File: src/rtl/timer_pkg.sv
// Shared types and default widths for the multi-channel countdown timer.
package timer_pkg;

  typedef enum logic {
    ST_IDLE = 1'b0,
    ST_RUN  = 1'b1
  } ch_state_e;

  localparam int CNT_W_DEF = 32;
  localparam int PRE_W_DEF = 32;

endpackage

File: src/rtl/timer_channel.sv
// One countdown channel: nested prescale/tick down-counters, latched config,
// one-cycle done pulse and sticky expired flag.
//
//   state   | meaning
//   --------+-----------------------------------------------------------
//   ST_IDLE | stopped; waits for start with a non-zero period
//   ST_RUN  | counting pc (cycles in tick) and tc (ticks left) while enabled
module timer_channel
  import timer_pkg::*;
#(
  parameter int CNT_W = CNT_W_DEF,
  parameter int PRE_W = PRE_W_DEF
) (
  input  logic             clk,
  input  logic             rst,
  input  logic             enable,
  input  logic [PRE_W-1:0] prescale,
  input  logic             start,
  input  logic             abort,
  input  logic             periodic,
  input  logic [CNT_W-1:0] period,
  input  logic             clear,
  output logic             busy,
  output logic             done,
  output logic             expired
);

  ch_state_e        state_q, state_d;
  logic [PRE_W-1:0] pc_q, pc_d;
  logic [CNT_W-1:0] tc_q, tc_d;
  logic [PRE_W-1:0] peff_q, peff_d;
  logic [CNT_W-1:0] t_q, t_d;
  logic             mode_q, mode_d;
  logic             done_q, done_d;
  logic             exp_q, exp_d;

  logic [PRE_W-1:0] peff_in;
  logic             period_zero;
  logic             expiry;

  assign peff_in     = (prescale == '0) ? PRE_W'(1) : prescale;
  assign period_zero = (period == '0);

  always_comb begin
    state_d = state_q;
    pc_d    = pc_q;
    tc_d    = tc_q;
    peff_d  = peff_q;
    t_d     = t_q;
    mode_d  = mode_q;
    expiry  = 1'b0;

    case (state_q)
      ST_IDLE: begin
        if (start && !period_zero) begin
          state_d = ST_RUN;
          peff_d  = peff_in;
          t_d     = period;
          mode_d  = periodic;
          pc_d    = peff_in - PRE_W'(1);
          tc_d    = period;
        end
      end
      ST_RUN: begin
        if (abort) begin
          state_d = ST_IDLE;
        end else if (start) begin
          // A restart with period 0 stops the channel just like abort.
          if (period_zero) begin
            state_d = ST_IDLE;
          end else begin
            peff_d = peff_in;
            t_d    = period;
            mode_d = periodic;
            pc_d   = peff_in - PRE_W'(1);
            tc_d   = period;
          end
        end else if (enable) begin
          if (pc_q != '0) begin
            pc_d = pc_q - PRE_W'(1);
          end else if (tc_q != CNT_W'(1)) begin
            tc_d = tc_q - CNT_W'(1);
            pc_d = peff_q - PRE_W'(1);
          end else begin
            expiry = 1'b1;
            if (mode_q) begin
              pc_d = peff_q - PRE_W'(1);
              tc_d = t_q;
            end else begin
              state_d = ST_IDLE;
            end
          end
        end
      end
      default: state_d = ST_IDLE;
    endcase

    done_d = expiry;
    exp_d  = (exp_q & ~clear) | expiry;
  end

  always_ff @(posedge clk or posedge rst) begin
    if (rst) begin
      state_q <= ST_IDLE;
      pc_q    <= '0;
      tc_q    <= '0;
      peff_q  <= '0;
      t_q     <= '0;
      mode_q  <= 1'b0;
      done_q  <= 1'b0;
      exp_q   <= 1'b0;
    end else begin
      state_q <= state_d;
      pc_q    <= pc_d;
      tc_q    <= tc_d;
      peff_q  <= peff_d;
      t_q     <= t_d;
      mode_q  <= mode_d;
      done_q  <= done_d;
      exp_q   <= exp_d;
    end
  end

  assign busy    = (state_q == ST_RUN);
  assign done    = done_q;
  assign expired = exp_q;

endmodule

File: src/rtl/multi_channel_timer.sv
// NUM_CH independent countdown channels sharing one prescale input;
// irq is the OR of all sticky expired flags.
module multi_channel_timer
  import timer_pkg::*;
#(
  parameter int NUM_CH = 4,
  parameter int CNT_W  = CNT_W_DEF,
  parameter int PRE_W  = PRE_W_DEF
) (
  input  logic                    clk,
  input  logic                    rst,
  input  logic                    enable,
  input  logic [PRE_W-1:0]        prescale,
  input  logic [NUM_CH-1:0]       start,
  input  logic [NUM_CH-1:0]       abort,
  input  logic [NUM_CH-1:0]       periodic,
  input  logic [NUM_CH*CNT_W-1:0] period,
  input  logic [NUM_CH-1:0]       clear,
  output logic [NUM_CH-1:0]       busy,
  output logic [NUM_CH-1:0]       done,
  output logic [NUM_CH-1:0]       expired,
  output logic                    irq
);

  for (genvar i = 0; i < NUM_CH; i++) begin : g_ch
    timer_channel #(
      .CNT_W(CNT_W),
      .PRE_W(PRE_W)
    ) u_ch (
      .clk     (clk),
      .rst     (rst),
      .enable  (enable),
      .prescale(prescale),
      .start   (start[i]),
      .abort   (abort[i]),
      .periodic(periodic[i]),
      .period  (period[i*CNT_W +: CNT_W]),
      .clear   (clear[i]),
      .busy    (busy[i]),
      .done    (done[i]),
      .expired (expired[i])
    );
  end

  assign irq = |expired;

endmodule

File: config.mk
export PLATFORM = asap7
export DESIGN_NAME = multi_channel_timer
export DESIGN_NICKNAME = d
export VERILOG_FILES = /design/src/rtl/timer_pkg.sv /design/src/rtl/timer_channel.sv /design/src/rtl/multi_channel_timer.sv
export SDC_FILE = /design/constraint.sdc
export NUM_CORES = 2
export LEC_CHECK = 0
export ABC_AREA = 1
export BUFFER_PORTS_ARGS = -buffer_cell BUFx4_ASAP7_75t_R
export CAP_MARGIN = 20
export CORE_MARGIN = 0.5
export CORE_UTILIZATION = 57
export CORNER = WC
export CTS_CLUSTER_DIAMETER = 8
export DETAILED_ROUTE_END_ITERATION = 8
export GPL_TIMING_DRIVEN = 0
export PLACE_DENSITY = 0.87
export SETUP_SLACK_MARGIN = 5.0
export SYNTH_ARGS = -nofsm -noshare
export SYNTH_HDL_FRONTEND = slang
export SYNTH_SLANG_ARGS = --single-unit
export TNS_END_PERCENT = 5
File: constraint.sdc
# times in ps, capacitances in fF
create_clock -name clk -period 2960 [get_ports clk]
set_input_delay 296 -clock clk [delete_from_list [all_inputs] [get_ports clk]]
set_output_delay 296 -clock clk [all_outputs]
set_load 5 [all_outputs]
# Word-level counts from Yosys, hierarchy flattened
# Index checks and enable logic that the tools add are counted.
[classes] n_addsub=13 n_eq_ne=40 muxes=185 n_bitwise=16 reduce_logical=30
[op_table] operator="32-bit 2-to-1 mux" count=89
[op_table] operator="32-bit case mux with 2 select lines" count=16
[op_table] operator="32-bit by 1-bit subtractor with 32-bit output, second input constant" count=13
[op_table] operator="32-bit zero test" count=5
[op_table] operator="32-bit by 1-bit != test with 1-bit output, second input constant" count=4
[op_table] operator="32-bit nonzero test" count=4
[op_table] operator="1-bit 2-to-1 mux" count=72
[op_table] operator="3-bit != test, second input constant" count=12
[op_table] operator="2-bit != test, second input constant" count=12
[op_table] operator="6-bit AND reduction" count=4
[op_table] operator="5-bit != test, second input constant" count=4
[op_table] operator="5-bit AND reduction" count=4
[op_table] operator="4-bit != test, second input constant" count=4
[op_table] operator="1-bit case mux with 2 select lines" count=8
[op_table] operator="4-bit AND reduction" count=4
[op_table] operator="2-bit by 1-bit != test with 1-bit output, second input constant" count=4
[op_table] operator="1-bit inverter" count=8
[op_table] operator="1-bit bitwise AND" count=4
[op_table] operator="1-bit logical AND" count=4
[op_table] operator="1-bit zero test" count=4
[op_table] operator="1-bit OR" count=4
[op_table] operator="4-bit OR reduction" count=1
[totals] regBits=528 output_inout_bits=13 wordCells=316

# Logic depth before layout (Yosys ltp)
[logic_depth] ltp_word=8 mapped_depth=18

# Cells and area by module
# Synthesis repeated with hierarchy kept, for this count alone.
[unflattened] cells_unflattened=4654 area_unflattened_um2=585.547
[by_module_without_submodules] mod="timer_channel at g_ch[0].u_ch ..." n_inst=3 cells_per_inst=1182 area_each_um2=147.258 seq_area_each_um2=50.039
[by_module_without_submodules] mod="timer_channel at g_ch[3].u_ch" n_inst=1 cells_per_inst=1105 area_each_um2=143.336 seq_area_each_um2=50.039
[by_module_without_submodules] mod="multi_channel_timer" n_inst=1 cells_per_inst=3 area_each_um2=0.437 seq_area_each_um2=0.000

# Least setup slack after synthesis
# Ideal clock, no wire load.
[synth_timing] path_kind="input -> register" from="in period[42]" to="reg g_ch[1].u_ch.tc_q[4]" setup_time_ps=34.0 arrival_ps=724.8 required_time_ps=2926.0 slack_ps=2201.2 stages=11 n_path_buf=3 cell_sequence="OR4x1 -> OR4x1 -> OR2x2 -> BUFx3 -> NAND2x2 -> AND2x2 -> NOR2x1 -> BUFx3 -> BUFx3 -> NOR2x1 -> AO21x2"
[synth_between] elab_chain_cells=5
[synth_lines] item="from (decl)" line="multi_channel_timer.sv:17" rtl="input logic [NUM_CH*CNT_W-1:0] period,"
[synth_lines] item="32-bit zero test (*)" line="timer_channel.sv:42" rtl="assign period_zero = (period == '0);"
[synth_lines] item="1-bit zero test" line="timer_channel.sv:55" rtl="if (start && !period_zero) begin"
[synth_lines] item="1-bit logical AND" line="timer_channel.sv:55"
[synth_lines] item="2-bit by 1-bit != test with 1-bit output (no source line)"
[synth_lines] item="6-bit AND reduction (no source line) (*)"
[synth_lines] item="to (signal assigned)" line="timer_channel.sv:115" rtl="tc_q <= tc_d;"
[synth_lines] item="to (decl)" line="timer_channel.sv:30" rtl="logic [CNT_W-1:0] tc_q, tc_d;"
# Every way passes the cells marked *; elsewhere a longest branch is shown, timed or not.
# A chain may end at the register's enable or synchronous reset.

# Worst setup path after layout
[layout_timing] from="in period[62]" to="reg g_ch[1].u_ch.tc_q[6]"
# The elaborated chain is that of the path after synthesis.

==> flow_summary.yaml <==
sta:
  clock_skew_ps: 17.8
  fmax_ghz: 1.34
  hold_viol: 0
  setup_ws_ps: 2215
  timing.final.crit_share: 0.252
  rsz0062_at_grt: "no"
  maxSlewViolCount: 0
  setup_violations: 0
  max_slew_margin: 0.485
  worst_pin_slew_ps: 165
  tns_ps: 0
  period_needed_ps: 745
placed_design:
  place_congestion: 0.635
  placedCellCount: 5107
  io_buffers: 183
  dpl_cell_area_um2: 590
  post-place-ws_ps: 2088
  hpwlAfterDp_um: 10300
yosys:
  yosysMostFrequentCell: "NOR2x1"
  synth_cells: 4099
  synthTopCellsByCount: "633 x NOR2x1, 528 x DFFASRHQNx1, 517 x AO21x1"
  seq_area_frac_synth: 0.374
  yosys.cell_types.count: 49
  synth_seq_cells: 528
  syn_area_um2: 536
  ys_warn_count: 1
  synth_flop_cell: "DFFASRHQNx1"
  avgSynthCellArea_um2: 0.131
  synth_top_area_share: 0.374
  synthTopCellsByArea: "DFFASRHQNx1 37%, NOR2x1 10%, AO21x1 8.4%"
  synthArstFlopShare: 1.00
  synth_top_cell_by_area: "DFFASRHQNx1"
detailed_routing:
  drt_first_pass_iters: 5
  viasPerCell: 7.99
  dr_total_vias: 41500
  drcViolationCount: 0
  antenna_left: 0
  route.m4.wl_um: 2060
  wire_per_inst_um: 2.65
  m2_length_um: 4200
  drtIter0Drc: 1014
  wl_m3_um: 7070
  wl_um: 13800
cts:
  cts_buffer_depth: 3
  post_cts.repair.setup_buffers: 0
  post_cts_resized: 0
  cts_tree: "done"
  cts_sinks: 528
  cts_buffers: 43
  cts_root_buffer: "BUFx8"
  cts_hold_buf: 0
  htree_levels: 2
  clk_latency_ps: 147
  path_clk_slew_ps: 21
power_and_ir_drop:
  pwr-share-seq: 0.375
  power.internal_uw: 348
  max-vdd-ir-drop_mv: 0.506
  p_sw_uw: 221
  power_frac_clock: 0.285
  power_density_nw_per_um2: 941
  comb_power_share: 0.339
  switching_share: 0.384
  p_leak_nw: 5620
floorplan:
  die_h_um: 31.7
  boundaryPins: 192
  die_area_um2: 1000
  fp.dieW_um: 31.7
  num_rows: 113
  core_um2: 933
  start_util: 0.574
finish:
  drive_gt1_frac: 0.203
  final_cell_area_um2: 611
  area_growth_pct: 14.1
  instances_no_fill: 5186
  nets: 5048
  diodes: 0
grt:
  grt_pass1_wl_um: 20600
  grt_max_degree: 40
  track_usage: 0.163
  grt_pass1_vias: 37000
  overflow: 0
setup_path:
  critPathKind: "in -> reg"
  slowest_stage: "OR4x1"
  cp_data_required_time_ps: 3064
  start_kind: "input pin"
  crit_buf_inv: 4
  cp.arrival_ps: 849
  cp_max_fo: 10
  crit_family: "simple AND/OR/NAND/NOR gates"
  path_cells: "BUFx4 -> OR4x1 -> OR4x1 -> OR2x2 -> BUFx3 -> NAND2x2 -> AND2x2 -> NOR2x1 -> BUFx3 -> BUFx3 -> NOR2x1 -> AO21x2"
  crit_top_cell: "BUFx3"
  cpPeakStageDelay_ps: 74
  endpoint_kind: "flip-flop"
run_status:
  status: "finished clean"
hold_path:
  hold_path.class: "reg -> reg"
job:
  cap_violations: 0
==> layer usage <==
layer	global-route usage	part of all wire	vias up
M1	-	-	14700
M3	0.351	0.51	3662
M5	0.0308	0.030	9
M2	0.374	0.31	22800
M6	0	0.00080	5
M4	0.0365	0.15	337
M7	0.00105	0.00073	-
==> path summary, 6_finish.rpt <==
kind / start / endpoint / slack [ps] / cells past startpoint
min: g_ch[2].u_ch.tc_q[25] / g_ch[2].u_ch.tc_q[25] / 84 / 1
min in group asynchronous: rst / g_ch[3].u_ch.t_q[21] / 187 / 2
max in group asynchronous: rst / g_ch[0].u_ch.t_q[13] / 2390 / 8
max: period[62] / g_ch[1].u_ch.tc_q[6] / 2215 / 12
min reg2reg: g_ch[2].u_ch.tc_q[25] / g_ch[2].u_ch.tc_q[25] / 84 / 1
max reg2reg: g_ch[0].u_ch.tc_q[2] / g_ch[0].u_ch.tc_q[30] / 2280 / 13
==> cell type report <==
class / instances / area (µm²)
Fill cell: 4661 / 321
Multi-Input combinational cell: 2961 / 301
Sequential cell: 528 / 200
Timing Repair Buffer: 198 / 23.5
Tie cell: 528 / 23.1
Inverter: 414 / 18.4
Buffer: 195 / 16.2
Clock buffer: 48 / 13.9
Tap cell: 283 / 8.25
Clock inverter: 31 / 6.90
==> worst register-to-register path, stage delays in order (launching register included) <==
cell,delay [ps]
DFFASRHQNx1,124
NAND2x1,58
NOR2x1,61
AND2x4,59
INVx1,20
NOR2x1,33
AND2x2,50
NAND2x1,37
NOR2x1,38
NAND2x1,45
NOR2x1,28
XNOR2x2,47
OAI21x1,17
OAI22x1,25
==> registers in the layout, summed over array words and instances, names as in the netlist <==
name and flops:
g_ch.u_ch.done 4, g_ch.u_ch.t_q 128, g_ch.u_ch.busy 4, g_ch.u_ch.pc_q 128, g_ch.u_ch.tc_q 128, g_ch.u_ch.peff_q 128, g_ch.u_ch.expired 4, g_ch.u_ch.mode_q 4
==> cells by family after synthesis <==
| logic type | Yosys count | share of synthesized area |
|---|---|---|
| DFF | 528 | 0.374 |
| other | 1 | 0.0000817 |
| buffers and inverters | 609 | 0.0646 |
| xor gates and xnor gates | 78 | 0.0235 |
| and+or+nand+nor | 1628 | 0.287 |
| AOI/OAI and AO/OA | 1255 | 0.251 |
==> cells in the final DEF (no fill, tap or decap), types with 33 or more instances in the layout <==
cell type      n
BUFx16f       53
OR4x1         43
NOR2x1       633
BUFx4        184
AOI21x1      143
AOI22x1       35
AND3x1       134
DFFASRHQNx1  528
OA21x2       112
NOR3x1        41
AND4x1        40
OR2x2         34
TIEHIx1      528
NAND3x1       35
BUFx2        163
INVx1        398
OR3x1         41
OAI21x1      301
AO21x1       517
XOR2x2        54
NAND2x2       33
AND2x2       184
NAND2x1      359
OAI22x1       77
==> power groups by stage <==
stage	clock network [mW]	registers (mW)	logic, mW
after global placement	0	0.223	0.187
after floorplan	0	0.217	0.163
after global routing	0.170	0.218	0.203
final	0.164	0.216	0.195
after detailed placement	0	0.217	0.192
after CTS	0.164	0.215	0.193
==> metrics by stage <==
step	hold slack, ps	util	total power, mW
after detailed placement	83.4	0.633	0.409
after floorplan	79.6	-	0.380
final	83.8	0.655	0.575
after global routing	87.2	0.655	0.590
after global placement	83.0	0.628	0.410
after CTS	83.0	0.655	0.572
Note: power is estimated with default switching activity, not from simulation.
